$ cat config.mk
export PLATFORM = ihp-sg13g2
export DESIGN_NAME = adc_responder_flat
export DESIGN_NICKNAME = d
export VERILOG_FILES = /design/src/rtl/adc_responder_if.sv /design/src/rtl/adc_responder.sv /design/src/flat_wrapper.sv
export SDC_FILE = /design/constraint.sdc
export NUM_CORES = 1
export LEC_CHECK = 0
export ABC_AREA = 1
export CAP_MARGIN = 20
export CORE_MARGIN = 24
export CORE_UTILIZATION = 50
export CTS_BUF_LIST = sg13g2_buf_2 sg13g2_buf_4 sg13g2_buf_8
export DETAILED_ROUTE_END_ITERATION = 10
export DONT_BUFFER_PORTS = 1
export MAX_ROUTING_LAYER = Metal4
export PLACE_DENSITY_LB_ADDON = 0.1
export SKIP_CTS_REPAIR_TIMING = 1
export SYNTH_ARGS = -nofsm -noshare
export SYNTH_HDL_FRONTEND = slang
export SYNTH_SLANG_ARGS = --single-unit
$ cat constraint.sdc
create_clock -name i_clk -period 1.5 [get_ports i_clk]
set_clock_uncertainty 0.15 [all_clocks]
set_input_delay 0.3 -clock i_clk [delete_from_list [all_inputs] [get_ports i_clk]]
set_output_delay 0.3 -clock i_clk [all_outputs]
set_load 0.005 [all_outputs]
$ cat src/rtl/adc_responder_if.sv
`timescale 1ns/1ps
`default_nettype none
// ---------------------------------------------------------------------------
// | Module : adc_responder_if                                               |
// | Desc   : Serial ADC link between controller (master) and ADC (slave).   |
// |          convst/sck/serial_tx are driven by the controller, serial_rx   |
// |          by the ADC model.                                              |
// | Rev    : 1.0  initial release                                           |
// ---------------------------------------------------------------------------
interface adc_responder_if;
  logic convst;
  logic sck;
  logic serial_tx;
  logic serial_rx;

  modport master (
    output convst,
    output sck,
    output serial_tx,
    input  serial_rx
  );

  modport slave (
    input  convst,
    input  sck,
    input  serial_tx,
    output serial_rx
  );
endinterface
`default_nettype wire

$ cat src/rtl/adc_responder.sv
`timescale 1ns/1ps
`default_nettype none
// ---------------------------------------------------------------------------
// | Module : adc_responder                                                  |
// | Desc   : Behavioural SAR-ADC responder. Captures a 12-bit sample on a   |
// |          convst rise, models the conversion time, then shifts the       |
// |          sample out MSB first on sck falls while receiving a 6-bit      |
// |          configuration word on the first six sck rises.                 |
// | Rev    : 1.0  initial release                                           |
// ---------------------------------------------------------------------------
module adc_responder #(
  parameter int TCONV_CYCLES = 80,
  parameter int SYNC_STAGES  = 2
) (
  input  wire logic        i_clk,
  input  wire logic        i_rst_n,
  input  wire logic [11:0] i_sample,
  adc_responder_if.slave   bus,
  output logic      [5:0]  o_cfg_bits,
  output logic             o_cfg_dv,
  output logic             o_busy,
  output logic             o_tconv_err
);

  localparam int c_CNT_W      = $clog2(TCONV_CYCLES + 1);
  localparam int c_ARM_CYCLES = SYNC_STAGES + 1;

  typedef enum logic [1:0] {
    S_IDLE       = 2'd0,
    S_CONVERTING = 2'd1,
    S_READY      = 2'd2,
    S_SHIFTING   = 2'd3
  } state_t;

  state_t                   r_state;
  logic [SYNC_STAGES-1:0]   r_convst_sync;
  logic [SYNC_STAGES-1:0]   r_sck_sync;
  logic [SYNC_STAGES-1:0]   r_tx_sync;
  logic                     r_convst_d;
  logic                     r_sck_d;
  logic [2:0]               r_arm_cnt;
  logic [11:0]              r_sample_pipe [SYNC_STAGES];
  logic [11:0]              r_data;
  logic [5:0]               r_cfg_sr;
  logic                     r_cfg_pend;
  logic [3:0]               r_rise_cnt;
  logic [3:0]               r_fall_cnt;
  logic [c_CNT_W-1:0]       r_conv_cnt;
  logic                     r_serial_rx;

  logic w_armed;
  logic w_convst_s;
  logic w_sck_s;
  logic w_tx_s;
  logic w_cv_rise;
  logic w_cv_fall;
  logic w_sck_rise;
  logic w_sck_fall;

  assign w_convst_s = r_convst_sync[SYNC_STAGES-1];
  assign w_sck_s    = r_sck_sync[SYNC_STAGES-1];
  assign w_tx_s     = r_tx_sync[SYNC_STAGES-1];
  // Edges are masked until the synchronizers have flushed after reset, so a
  // line that was already high at release never looks like a fresh rise.
  assign w_armed    = (r_arm_cnt == 3'(c_ARM_CYCLES));
  assign w_cv_rise  = w_armed &  w_convst_s & ~r_convst_d;
  assign w_cv_fall  = w_armed & ~w_convst_s &  r_convst_d;
  assign w_sck_rise = w_armed &  w_sck_s    & ~r_sck_d;
  assign w_sck_fall = w_armed & ~w_sck_s    &  r_sck_d;

  assign bus.serial_rx = r_serial_rx;

  // Synchronize async inputs, keep previous sample for edge detection, and
  // delay i_sample by the same depth so the captured value lines up with
  // the convst pin edge rather than the later synchronized edge.
  always_ff @(posedge i_clk or negedge i_rst_n) begin
    if (!i_rst_n) begin
      r_convst_sync <= '0;
      r_sck_sync    <= '0;
      r_tx_sync     <= '0;
      r_convst_d    <= 1'b0;
      r_sck_d       <= 1'b0;
      r_arm_cnt     <= '0;
      for (int i = 0; i < SYNC_STAGES; i++) r_sample_pipe[i] <= '0;
    end else begin
      r_convst_sync <= {r_convst_sync[SYNC_STAGES-2:0], bus.convst};
      r_sck_sync    <= {r_sck_sync[SYNC_STAGES-2:0], bus.sck};
      r_tx_sync     <= {r_tx_sync[SYNC_STAGES-2:0], bus.serial_tx};
      r_convst_d    <= w_convst_s;
      r_sck_d       <= w_sck_s;
      if (!w_armed) r_arm_cnt <= r_arm_cnt + 3'd1;
      r_sample_pipe[0] <= i_sample;
      for (int i = 1; i < SYNC_STAGES; i++) r_sample_pipe[i] <= r_sample_pipe[i-1];
    end
  end

  // Conversion / shift state machine with registered outputs.
  always_ff @(posedge i_clk or negedge i_rst_n) begin
    if (!i_rst_n) begin
      r_state     <= S_IDLE;
      r_data      <= '0;
      r_cfg_sr    <= '0;
      r_cfg_pend  <= 1'b0;
      r_rise_cnt  <= '0;
      r_fall_cnt  <= '0;
      r_conv_cnt  <= '0;
      r_serial_rx <= 1'b0;
      o_cfg_bits  <= '0;
      o_cfg_dv    <= 1'b0;
      o_busy      <= 1'b0;
      o_tconv_err <= 1'b0;
    end else begin
      r_cfg_pend <= 1'b0;
      o_cfg_dv   <= 1'b0;
      // A completed six-bit word is published one cycle after the 6th rise.
      if (r_cfg_pend) begin
        o_cfg_bits <= r_cfg_sr;
        o_cfg_dv   <= 1'b1;
      end

      if (w_cv_rise) begin
        // A convst rise restarts from any state and wins over sck edges.
        r_state     <= S_CONVERTING;
        r_data      <= r_sample_pipe[SYNC_STAGES-1];
        r_cfg_sr    <= '0;
        r_rise_cnt  <= '0;
        r_fall_cnt  <= '0;
        r_conv_cnt  <= c_CNT_W'(TCONV_CYCLES - 1);
        r_serial_rx <= 1'b0;
        o_busy      <= 1'b1;
        o_tconv_err <= 1'b0;
      end else begin
        case (r_state)
          S_IDLE: begin
            r_serial_rx <= 1'b0;
          end
          S_CONVERTING: begin
            r_serial_rx <= 1'b0;
            if (w_cv_fall) begin
              o_tconv_err <= 1'b1;
              o_busy      <= 1'b0;
              r_serial_rx <= r_data[11];
              r_state     <= S_SHIFTING;
            end else if (r_conv_cnt == '0) begin
              o_busy  <= 1'b0;
              r_state <= S_READY;
            end else begin
              r_conv_cnt <= r_conv_cnt - 1'b1;
            end
          end
          S_READY: begin
            r_serial_rx <= 1'b0;
            if (w_cv_fall) begin
              r_serial_rx <= r_data[11];
              r_state     <= S_SHIFTING;
            end
          end
          S_SHIFTING: begin
            if (w_sck_rise) begin
              if (r_rise_cnt != 4'd12) r_rise_cnt <= r_rise_cnt + 4'd1;
              if (r_rise_cnt < 4'd6)  r_cfg_sr   <= {r_cfg_sr[4:0], w_tx_s};
              if (r_rise_cnt == 4'd5) r_cfg_pend <= 1'b1;
            end else if (w_sck_fall && (r_rise_cnt != 4'd0)) begin
              r_fall_cnt <= r_fall_cnt + 4'd1;
              if (r_fall_cnt == 4'd11) begin
                r_serial_rx <= 1'b0;
                r_state     <= S_IDLE;
              end else begin
                r_data      <= {r_data[10:0], 1'b0};
                r_serial_rx <= r_data[10];
              end
            end
          end
          default: begin
            r_state <= S_IDLE;
          end
        endcase
      end
    end
  end

endmodule
`default_nettype wire

$ cat src/flat_wrapper.sv
// flat-port wrapper written by rule: the top's interface ports become plain ports
module adc_responder_flat 
#(
  parameter int TCONV_CYCLES = 80,
  parameter int SYNC_STAGES  = 2
)
  (i_clk, i_rst_n, i_sample, o_cfg_bits, o_cfg_dv, o_busy, o_tconv_err, bus_convst, bus_sck, bus_serial_tx, bus_serial_rx);
  adc_responder_if bus_i ();
  input  wire logic i_clk;
  input  wire logic i_rst_n;
  input  wire logic [11:0] i_sample;
  output logic      [5:0] o_cfg_bits;
  output logic o_cfg_dv;
  output logic o_busy;
  output logic o_tconv_err;
  input wire logic [$bits(bus_i.convst)-1:0] bus_convst;
  input wire logic [$bits(bus_i.sck)-1:0] bus_sck;
  input wire logic [$bits(bus_i.serial_tx)-1:0] bus_serial_tx;
  output wire logic [$bits(bus_i.serial_rx)-1:0] bus_serial_rx;
  assign bus_i.convst = bus_convst;
  assign bus_i.sck = bus_sck;
  assign bus_i.serial_tx = bus_serial_tx;
  assign bus_serial_rx = bus_i.serial_rx;
  adc_responder #(.TCONV_CYCLES(TCONV_CYCLES), .SYNC_STAGES(SYNC_STAGES)) u_core (.i_clk(i_clk), .i_rst_n(i_rst_n), .i_sample(i_sample), .bus(bus_i), .o_cfg_bits(o_cfg_bits), .o_cfg_dv(o_cfg_dv), .o_busy(o_busy), .o_tconv_err(o_tconv_err));
endmodule
**Yosys cells after proc, flatten, opt, wreduce, memory -nomap -nowiden**

Cells that the tools add are included.

- Word-level logic and storage cells: 123
- Register bits after elaboration: 81
- Bits of input ports: 17
- Output and inout bits: 10

- Eq/ne operators: 16
- Mux-type cells: 47
- Bitwise gates (word level): 12
- Add/sub/neg operators: 4
- Reduce and logical (&&, ||, !) cells: 23
- Order comparisons: 1

Operator list:

| cell | number |
|---|---|
| 12-bit two-way mux | 5 |
| 4-bit two-way mux | 8 |
| 7-bit two-way mux | 4 |
| 6-bit two-way mux | 4 |
| 1-bit two-way mux | 17 |
| 2-bit two-way mux | 7 |
| 2-bit nonzero test | 7 |
| 3-bit AND reduction | 4 |
| 3-bit by 1-bit != test with 1-bit output, second input constant | 3 |
| 4-bit by 1-bit adder with 4-bit output, second input constant | 2 |
| 1-bit AND | 8 |
| 2-bit by 1-bit != test with 1-bit output, second input constant | 4 |
| 4-bit nonzero test | 2 |
| 7-bit logical NOT | 1 |
| 7-bit by 1-bit subtractor with 7-bit output, second input constant | 1 |
| 2-bit case mux with 3 select lines | 1 |
| 2-bit AND reduction | 3 |
| 6-bit AND reduction | 1 |
| 2-bit equality test, second input constant | 2 |
| 4-bit by 3-bit equality test with 1-bit output, second input constant | 1 |
| 4-bit equality test, second input constant | 1 |
| 4-bit by 3-bit less-than comparator with 1-bit output, second input constant | 1 |
| 4-bit by 1-bit != test with 1-bit output, second input constant | 1 |
| 4-bit != test, second input constant | 1 |
| other kinds (11) | 14 |

**Logic depth before layout (Yosys ltp)**

Gate-level depths: netlist of the first run.

- Depth in word-level cells: 8
- Gate-level depth with buffers: 11
- Depth with buffers taken out: 11

**Least setup slack after synthesis of the first run**

OpenSTA, ideal clock, no wires.

- Path kind: register -> register
- From: register u_core.r_arm_cnt[0]
- To: register u_core.r_state[1]
- Clock period less this slack: 1197 ps
- Path slack: 303 ps
- Arrival: 927 ps
- Cell stages (with the launch flop): 11
- Path buffers: 1
- Library setup time: 120 ps
- Path through: dfrbpq_1 > nand3_1 > nor2_2 > buf_8 > nor2_1 > nor2_2 > nand2_2 > nor2b_2 > nand2_2 > nand2_1 > nand2_1

- Cells in the longest elaborated chain, start to end: 6
- Elaborated cells between the ends (all ways): 20
- Classes of those cells: eq/ne (6); mux (3); bitwise (8); reduce/logical (3)

RTL lines:

| item | line | text |
|---|---|---|
| from (decl) | adc_responder.sv:41 | `logic [2:0] r_arm_cnt;` |
| from (signal assigned) | adc_responder.sv:91 | `if (!w_armed) r_arm_cnt <= r_arm_cnt + 3'd1;` |
| 3-bit by 2-bit equality test with 1-bit output (*) | adc_responder.sv:65 | `assign w_armed = (r_arm_cnt == 3'(c_ARM_CYCLES));` |
| 1-bit AND (on tied branches) (2 in series) | adc_responder.sv:69, adc_responder.sv:67 |  |
| 1-bit logical AND or 2-bit two-way mux (tied branches) | adc_responder.sv:163, adc_responder.sv:139 |  |
| 3-bit by 1-bit != test with 1-bit output (no line) or 2-bit case mux with 3 select lines (tied branches) | - |  |
| 6-bit AND reduction (no line) or 2-bit two-way mux (tied branches) | - |  |
| to (signal assigned) | adc_responder.sv:155 | `r_state <= S_SHIFTING;` |
| to (signal assigned) | adc_responder.sv:167 | `r_state <= S_IDLE;` |
| to (signal assigned) | adc_responder.sv:175 | `r_state <= S_IDLE;` |
| to (decl) | adc_responder.sv:35 | `state_t r_state;` |

Every way passes the cells marked *; elsewhere a longest branch is shown, timed or not.
A chain may end at the register's enable or synchronous reset.

**Final worst setup path of the first run**

- From: register u_core.r_arm_cnt[2]
- To: register u_core.r_data[8]

- Cells in the longest elaborated chain, start to end: 6
- Elaborated cells between the ends (all ways): 14
- Classes of those cells: eq/ne (3); mux (1); bitwise (6); reduce/logical (4)

RTL lines:

| item | line | text |
|---|---|---|
| 3-bit by 2-bit equality test with 1-bit output (*) | adc_responder.sv:65 |  |
| 1-bit AND (2 in series) | adc_responder.sv:69 | `assign w_sck_fall = w_armed & ~w_sck_s & r_sck_d;` |
| 1-bit logical AND | adc_responder.sv:163 | `end else if (w_sck_fall && (r_rise_cnt != 4'd0)) begin` |
| 2-bit nonzero test (no line) | - |  |
| 4-bit AND reduction (no line) | - |  |
| to (signal assigned) | adc_responder.sv:124 | `r_data <= r_sample_pipe[SYNC_STAGES-1];` |
| to (signal assigned) | adc_responder.sv:169 | `r_data <= {r_data[10:0], 1'b0};` |
| to (decl) | adc_responder.sv:43 | `logic [11:0] r_data;` |

Marked as above.

==> impl_metrics.yaml, run 1 <==
status:
  status: "complete, but fails checks"
  violations: "hold timing, fanout limit"
synthesis:
  syn_area_um2: 5890
  ys_types: 24
  ys_warn_count: 1
  ys_seq_area_share_pct: 67.4
  syn_nets: 320
  ys_ff_latch: 81
  syn_area_per_cell_um2: 19.4
  synth_cells: 303
setup_path:
  cpMaxStageDelayCell: "dfrbpq_1"
  cp_num_buf_inv: 4
  cp-end-kind: "flip-flop"
  critPathKind: "flip-flop to flip-flop"
  required_ns: 1.55
  cp_common_cell: "buf_2"
  crit_family: "buffers and inverters"
  cp_max_fo: 7
  arrival_ns: 1.41
  start_kind: "flip-flop"
  critical_path.max_stage_delay_ns: 0.18
  crit_path_cell_trace: "inv_2, nand3_1, nor2_2, buf_2, buf_2, buf_2, nand2b_1, o21ai_1, a21oi_1"
timing:
  layout_worst_path_cycle_share_pct: 90.6
  final-hold-violation-count: 81
  finalSetupTns_ns: 0
  drv_fanout: 1
  fmax_mhz: 736
  max-slew-margin-rel_pct: 91.0
  setup_viol: 0
  holdWs_ns: -0.0693
  rsz0062_at_grt: "true"
  layout_min_cycle_time_ns: 1.36
  drv_slew: 0
  finalWorstSetupSlack_ns: 0.141
  tightest_slew_ns: 0.227
cts:
  h-tree-depth: 4
  cts.sinks: 81
  cts_tree: "built"
  cts_buffers: 17
  cts_root_buffer: "buf_4"
  ctsLongestPathBuffers: 2
  clk_latency_ns: 0.33
  cts.reportedPaths.clkPinSlew_ns: 0.04
final_layout:
  drive_gt1_share_pct: 9.64
  fill_cells: 597
  fin_nets: 367
  area_growth_pct: 13.7
  multi_input_area_um2: 1700
  antennaDiodeCount: 0
  register_area_um2: 3970
  final_area_um2: 6700
placement:
  gp_congestion: 0.563
  dp_hpwl_mm: 5.01
  postPlaceCellArea_um2: 5920
  post-place-ws_ns: 0.0950
  portBuffers: 0
power_and_ir_drop:
  leakage_nw: 341
  irDropWorstVdd_mv: 7.05
  p_per_area_nw_per_um2: 803
grt:
  grt_overflow: 0
  antenna_found_initial: 0
  grt_max_degree: 82
  track_usage_pct: 6.31
  grt_pass1_wl_mm: 12.5
  grt_pass1_vias: 2111
detailed_routing:
  via_per_inst: 5.69
  drc: 0
  routed_wl_mm: 7.56
  avgRoutedWirePerCell_um: 20.8
  drtAntennaViolNets: 0
  first_pass_iters: 4
  vias: 2066
  dr.first_iter.drc_count: 115
worst_hold_path:
  min_path_type: "input port to asynchronous set/reset pin"
floorplan:
  io_pins: 27
  rows: 28
  initial_utilization_pct: 51.3
  die_x_um: 157
  dieArea_um2: 24500
  core_um2: 11500
  taps: 0
  die_y_um: 157
run:
  drv_cap: 0
-- sequential cells by signal (all words and copies together) (netlist names), 2 cells and up --
name	count
u_core.r_tx_sync	2
u_core.r_convst_sync	2
u_core.r_arm_cnt	3
u_core.r_state	2
u_core.r_sample_pipe	24
u_core.r_conv_cnt	7
u_core.o_cfg_bits	6
u_core.r_sck_sync	2
u_core.r_rise_cnt	4
u_core.r_data	12
u_core.r_cfg_sr	6
u_core.r_fall_cnt	4
-- cells by family (layout without fill, tap and decap cells) --
logic type      after synthesis  count (layout)  synth area share (%)
simple gates                121             121                  16.7
flops                        81              81                  67.4
compound gates               56              56                  8.72
buf+inv                      33              93                  3.82
mux                           7               7                  2.16
xor+xnor                      5               5                  1.23
-- final timing paths --
check	start	endpoint	slack, ns	cells after the start
max in group asynchronous	i_rst_n	u_core.r_conv_cnt[6]	1.23	0
min in group i_clk	u_core.r_sample_pipe[23]	u_core.r_sample_pipe[11]	0.04	0
worst max-delay path	u_core.r_arm_cnt[2]	u_core.r_data[8]	0.14	9
worst min-delay path	i_rst_n	u_core.r_sample_pipe[12]	-0.07	0
worst min register to register	u_core.r_sample_pipe[23]	u_core.r_sample_pipe[11]	0.04	0
worst max register to register	u_core.r_arm_cnt[2]	u_core.r_data[8]	0.14	9
-- power breakdown --
part / switching (mW) / internal [mW]
Clock: 0.566 / 0.832
Sequential: 0.123 / 3.28
Combinational: 0.305 / 0.267
Total: 0.994 / 4.38
-- cells in the final DEF, fill, tap and decap left out, drive strengths merged, types with 2 or more instances in the layout --
master,instances
nor2,39
nand4,2
nand2,44
dfrbpq,81
nor2b,6
a21oi,22
inv,39
and2,2
nor3,8
xnor2,4
o21ai,32
nand3,9
mux2,7
buf,39
nand2b,11
dlygate4sd3,15
-- cell usage after synthesis --
master / n / area [um2]
nand2_2: 3 / 32.7
inv_2: 2 / 14.5
and2_1: 2 / 18.1
inv_1: 22 / 120
nor2b_1: 5 / 45.4
a21o_1: 1 / 12.7
xor2_1: 1 / 14.5
buf_8: 1 / 23.6
nor2_2: 5 / 54.4
buf_1: 3 / 21.8
nor3_1: 8 / 72.6
nand3_1: 9 / 81.6
mux2_1: 7 / 127
dfrbpq_1: 81 / 3970
nand4_1: 2 / 21.8
nor2_1: 34 / 247
o21ai_1: 32 / 290
xnor2_1: 4 / 58.1
a22oi_1: 1 / 10.8
a21oi_1: 22 / 200
nor2b_2: 1 / 12.7
nand2_1: 41 / 298
buf_2: 5 / 45.4
nand2b_1: 11 / 99.8
-- per-layer routing --
layer   up-vias  global-route usage (%)  part of all wire, %  wire length, um
Metal5        -                       -                    0                0
Metal4        0                       0                  1.4              104
Metal3       15                    7.16                   44             3300
Metal2      894                    11.5                   55             4160
Metal1     1157                       -                    -                -
-- cell type report --
cell class                      count  area share [%]
Sequential cell                    81            59.3
Clock inverter                     15            1.22
Multi-Input combinational cell    189            25.4
Timing Repair Buffer               37            6.29
Inverter                           24            2.00
Clock buffer                       17            5.85
-- stage by stage --
| step | utilization (%) | power (mW) | hold slack [ns] | instances |
|---|---|---|---|---|
| floorplan | - | 3.85 | 0.0336 | 303 |
| global placement | 51.6 | 3.96 | 0.0342 | 310 |
| detailed placement | 51.6 | 3.97 | 0.0342 | 310 |
| CTS | 55.7 | 5.39 | -0.167 | 342 |
| global route | 58.3 | 5.63 | -0.0760 | 363 |
| finish | 58.3 | 5.38 | -0.0693 | 363 |
No activity file was read; power rests on OpenSTA's default activity.
==> run 2: changes to the inputs <==
--- a/config.mk
+++ b/config.mk
@@ -5,13 +5,13 @@
 export SDC_FILE = /design/constraint.sdc
 export NUM_CORES = 1
 export LEC_CHECK = 0
-export ABC_AREA = 1
 export CAP_MARGIN = 20
 export CORE_MARGIN = 24
 export CORE_UTILIZATION = 50
 export CTS_BUF_LIST = sg13g2_buf_2 sg13g2_buf_4 sg13g2_buf_8
 export DETAILED_ROUTE_END_ITERATION = 10
 export DONT_BUFFER_PORTS = 1
+export GPL_ROUTABILITY_DRIVEN = 0
 export MAX_ROUTING_LAYER = Metal4
 export PLACE_DENSITY_LB_ADDON = 0.1
 export SKIP_CTS_REPAIR_TIMING = 1
==> impl_metrics.yaml, run 2 <==
placement:
  dp_hpwl_mm: 4.75
  portBuffers: 0
  dp_cells: 252
detailed_routing:
  vias: 1809
  wirelength_metal2_mm: 3.91
  via_per_inst: 6.01
  dr.first_iter.drc_count: 85
  route.metal3.wl_mm: 3.38
  drc: 0
  routed_wl_mm: 7.32
  avgRoutedWirePerCell_um: 24.3
  dr_wl_metal4_um: 34
  first_pass_iters: 4
  drtAntennaViolNets: 0
final_layout:
  fin_cells: 301
  reg.largest.list: "u_core.r_sample_pipe (24), u_core.r_data (12), u_core.r_conv_cnt (7)"
  fill_cells: 528
  area_growth_pct: 14.0
  layout_common_cells: "dfrbpq_1, mux2_1, inv_1"
  multi_input_area_um2: 1640
  largest_reg_flops: 24
  fin_nets: 305
  mostFrequentLayoutCell: "dfrbpq_1"
  regMostFlops: "u_core.r_sample_pipe"
  register_area_um2: 3970
  antennaDiodeCount: 0
  drive_gt1_share_pct: 9.97
grt:
  grt_max_degree: 82
  grt_pass1_wl_mm: 12.0
  grt_overflow: 0
  antenna_found_initial: 0
  grt_pass1_vias: 1899
  track_usage_pct: 6.29
floorplan:
  die_x_um: 155
  die_y_um: 155
  initial_utilization_pct: 52.6
  taps: 0
  dieArea_um2: 24100
  io_pins: 27
  rows: 27
  core_um2: 10900
synthesis:
  yosysTopAreaCell: "dfrbpq_1"
  synthTopCellsByCount: "dfrbpq_1, mux2_1, nor2_1"
  ys_types: 28
  syn_nets: 261
  synthTopCellsByArea: "dfrbpq_1, mux2_1, nor2_1"
  syn_area_um2: 5750
  synth_cells: 244
  ys_ff_latch: 81
  ys.flop_type: "dfrbpq_1"
  syn_area_per_cell_um2: 23.6
  ys_seq_area_share_pct: 69.0
  ys_warn_count: 1
  yosysMostFrequentCell: "dfrbpq_1"
  synth_top_area_share_pct: 69.0
status:
  status: "complete, but fails checks"
  violations: "hold timing, fanout limit"
cts:
  cts_root_buffer: "buf_4"
  ctsLongestPathBuffers: 2
  cts.sinks: 81
  clk_latency_ns: 0.34
  h-tree-depth: 4
  cts_buffers: 17
  cts.reportedPaths.clkPinSlew_ns: 0.03
  cts_tree: "built"
timing:
  setup_viol: 0
  layout_worst_path_cycle_share_pct: 93.2
  drv_fanout: 2
  final-hold-violation-count: 68
  fmax_mhz: 715
  tightest_slew_ns: 0.353
  drv_slew: 0
  holdWs_ns: -0.0812
  max-slew-margin-rel_pct: 85.9
  layout_min_cycle_time_ns: 1.40
setup_path:
  cp_max_fo: 7
  critPathKind: "flip-flop to flip-flop"
  required_ns: 1.57
  start_kind: "flip-flop"
  arrival_ns: 1.47
  cp-end-kind: "flip-flop"
power_and_ir_drop:
  irDropWorstVdd_mv: 6.47
  leakage_nw: 319
  fin_total_pwr_mw: 5.12
  p_per_area_nw_per_um2: 781
worst_hold_path:
  min_path_type: "input port to asynchronous set/reset pin"
run:
  drv_cap: 0
[run 2: changes by cell type in the layout (fill, tap and decap cells not counted), sizes merged, moves of 7 or more]
| cell | previous run | this run |
|---|---|---|
| nand2 | 44 | 13 |
| o21ai | 32 | 9 |
| mux2 | 7 | 28 |
| nor2 | 39 | 18 |
| inv | 39 | 25 |
| a21oi | 22 | 13 |
| nor4 | 0 | 7 |
[run 2: layer usage]
| metal | track usage [%] | share of wire, % |
|---|---|---|
| Metal4 | 0 | 0.46 |
| Metal2 | 10.8 | 53 |
| Metal5 | - | 0 |
| Metal3 | 7.64 | 46 |
[run 2: worst paths after layout]
path	start	end	slack (ns)	depth (start not counted)
hold / removal	i_rst_n	u_core.r_sck_sync[0]	-0.08	0
min in group i_clk	u_core.r_sample_pipe[21]	u_core.r_sample_pipe[9]	0.04	0
setup / recovery	u_core.r_arm_cnt[2]	u_core.r_conv_cnt[3]	0.10	8
max in group asynchronous	i_rst_n	u_core.o_cfg_bits[5]	0.57	1
hold reg to reg	u_core.r_sample_pipe[21]	u_core.r_sample_pipe[9]	0.04	0
setup reg to reg	u_core.r_arm_cnt[2]	u_core.r_conv_cnt[3]	0.10	8
[run 2: worst max-delay path, stage by stage, from the launching register on]
cell	delay [ns]
dfrbpq_1	0.20
nand3b_1	0.09
buf_4	0.11
buf_2	0.11
o21ai_1	0.09
buf_2	0.12
nor4_1	0.21
xnor2_1	0.14
nand2_1	0.06
[run 2: kinds of logic (layout without fill, tap and decap cells)]
group,count (synthesis),after routing,synth area share [%]
AOI/OAI and AO/OA,25,25,4.16
xor gates and xnor gates,9,9,2.27
buffers and inverters,19,76,2.49
DFF,81,81,69.0
muxes,28,28,8.83
and+or+nand+nor,82,82,13.2
[run 2: final cells by class]
type	count	share of cell area, %
inverters	10	0.830
multi-input cells	144	25.0
clock buffers	17	5.98
flip-flops and latches	81	60.5
repair buffers	34	6.42
clock inverters	15	1.25
[run 2: stage by stage]
| stage | hold slack [ns] | util (%) | cell area (um2) | setup slack [ns] | setup TNS, ns |
|---|---|---|---|---|---|
| 2_1_floorplan | 0.0336 | - | 5750 | 0.112 | 0 |
| 3_3_place_gp | 0.0338 | 53.1 | 5800 | 0.132 | 0 |
| 3_5_place_dp | 0.0342 | 53.1 | 5800 | 0.106 | 0 |
| 4_1_cts | -0.176 | 57.4 | 6270 | 0.0939 | 0 |
| 5_1_grt | -0.0672 | 60.0 | 6560 | -0.0184 | -0.0184 |
| 6_report | -0.0812 | 60.0 | 6560 | 0.101 | 0 |
[run 2: power by group]
part	total [mW]	switching, mW	internal (mW)
clock network	1.39	0.558	0.834
logic	0.449	0.190	0.259
registers	3.28	0.107	3.18
total	5.12	0.855	4.27
==> run 3: changes to the inputs <==
--- a/config.mk
+++ b/config.mk
@@ -7,7 +7,7 @@
 export LEC_CHECK = 0
 export CAP_MARGIN = 20
 export CORE_MARGIN = 24
-export CORE_UTILIZATION = 50
+export CORE_UTILIZATION = 43
 export CTS_BUF_LIST = sg13g2_buf_2 sg13g2_buf_4 sg13g2_buf_8
 export DETAILED_ROUTE_END_ITERATION = 10
 export DONT_BUFFER_PORTS = 1
==> impl_metrics.yaml, run 3 (same netlist as run 2, synthesis figures left out) <==
placement:
  dp_cells: 252
  portBuffers: 0
  dp_hpwl_mm: 4.76
detailed_routing:
  routed_wl_mm: 7.86
  first_pass_iters: 4
  dr.first_iter.drc_count: 90
  drtAntennaViolNets: 0
  via_per_inst: 6.05
  avgRoutedWirePerCell_um: 25.6
  vias: 1858
  drc: 0
setup_path:
  arrival_ns: 1.44
  crit_path_cell_trace: "nand3b_1, buf_4, nor4_2, nand2b_2, buf_2, mux2_1, mux2_1"
  cp-end-kind: "flip-flop"
  cp_common_cell: "mux2_1"
  critical_path.max_stage_delay_ns: 0.23
  start_kind: "flip-flop"
  crit_start: "u_core.r_arm_cnt[0]"
  critPathKind: "flip-flop to flip-flop"
  r2r_start: "u_core.r_arm_cnt[0]"
  cp_max_fo: 6
  cpMaxStageDelayCell: "dfrbpq_1"
  required_ns: 1.57
timing:
  drv_slew: 0
  layout_worst_path_cycle_share_pct: 91.2
  finalSetupTns_ns: 0
  tightest_slew_ns: 0.557
  drv_fanout: 5
  max-slew-margin-rel_pct: 77.8
  layout_min_cycle_time_ns: 1.37
  setup_viol: 0
  final-hold-violation-count: 0
  fmax_mhz: 731
final_layout:
  layout_common_cells: "dfrbpq_1, mux2_1, inv_1"
  drive_gt1_share_pct: 10.7
  reg.largest.list: "u_core.r_sample_pipe (24), u_core.r_data (12), u_core.r_conv_cnt (7)"
  register_area_um2: 3970
  area_growth_pct: 17.0
  fill_cells: 659
  antennaDiodeCount: 0
  regMostFlops: "u_core.r_sample_pipe"
  mostFrequentLayoutCell: "dfrbpq_1"
  largest_reg_flops: 24
  fin_nets: 311
  fin_cells: 307
  multi_input_area_um2: 1670
cts:
  cts.reportedPaths.clkPinSlew_ns: 0.03
  cts_root_buffer: "buf_4"
  h-tree-depth: 4
  cts_buffers: 17
  ctsLongestPathBuffers: 2
  cts.sinks: 81
  clk_latency_ns: 0.34
  cts_tree: "built"
grt:
  track_usage_pct: 5.79
  grt_overflow: 0
  grt_pass1_wl_mm: 12.1
  antenna_found_initial: 0
  grt_max_degree: 82
  grt_pass1_vias: 1907
floorplan:
  dieArea_um2: 26800
  core_um2: 12600
  die_x_um: 164
  taps: 0
  io_pins: 27
  rows: 29
  die_y_um: 164
  initial_utilization_pct: 45.5
status:
  violations: "fanout limit"
  status: "complete, but fails checks"
power_and_ir_drop:
  p_per_area_nw_per_um2: 770
  leakage_nw: 416
  internal_power_mw: 4.28
  irDropWorstVdd_mv: 11.9
  switching_share_pct: 17.3
  power_frac_seq_pct: 63.4
  pwr-share-clk_pct: 27.2
  power_frac_comb_pct: 9.4
  switchingPower_uw: 899
run:
  drv_cap: 0
worst_hold_path:
  hold_start: "u_core.r_sample_pipe[21]"
  min_path_type: "flip-flop to flip-flop"
==> run 3: cell types whose count changed in the layout (fill, tap and decap cells not counted), sizes merged <==
| cell | delta |
|---|---|
| buf | +2 |
| dlygate4sd3 | +4 |
==> run 3: worst paths after layout <==
| path | end | slack [ns] | cells after the start |
|---|---|---|---|
| min in group asynchronous | u_core.o_cfg_bits[2] | 0.46 | 2 |
| setup reg to reg | u_core.r_data[2] | 0.13 | 7 |
| hold reg to reg | u_core.r_sample_pipe[9] | 0.04 | 0 |
| setup / recovery | u_core.r_data[2] | 0.13 | 7 |
| hold / removal | u_core.r_sample_pipe[9] | 0.04 | 0 |
| max in group asynchronous | u_core.r_sample_pipe[13] | 0.32 | 2 |
==> run 3: final cells by class <==
class                      count  share of cell area [%]
sequential                    81                    59.0
multi-input combinational    144                    24.8
timing repair buffer          40                    8.44
clock buffer                  17                    5.82
clock inverter                15                    1.21
inverter                      10                   0.809
==> run 3: metal layers <==
metal | vias to the layer above | track usage (%) | routed length, um
Metal1 | 1014 | - | -
Metal2 | 836 | 10.4 | 4270
Metal3 | 8 | 6.66 | 3550
Metal4 | 0 | 0 | 39
Metal5 | - | - | 0
==> run 3: power groups by stage <==
stage,sequential (mW),combinational [mW],clock (mW)
6_report,3.28,0.490,1.41
5_1_grt,3.31,0.546,1.55
4_1_cts,3.29,0.422,1.45
3_5_place_dp,3.31,0.416,0
3_3_place_gp,3.31,0.410,0
2_1_floorplan,3.28,0.340,0
==> run 3: critical path, delay by kind of cell (launching register included) <==
kind,cells,cell delay [ns]
multiplexers,2,0.25
flip-flops,1,0.23
buffers and inverters,2,0.24
AND/OR/NAND/NOR,3,0.39
==> run 3: per-stage QoR <==
stage               setup slack (ns)  power (mW)  util, %  cell area [um2]  hold WS (ns)
CTS                           0.0275        5.15     49.7             6270        -0.178
detailed placement            0.0922        3.73     45.9             5800        0.0342
global placement               0.107        3.72     45.9             5800        0.0343
floorplan                      0.112        3.62        -             5750        0.0336
finish                         0.131        5.18     53.3             6730        0.0428
global route                -0.00171        5.41     53.3             6730        0.0434
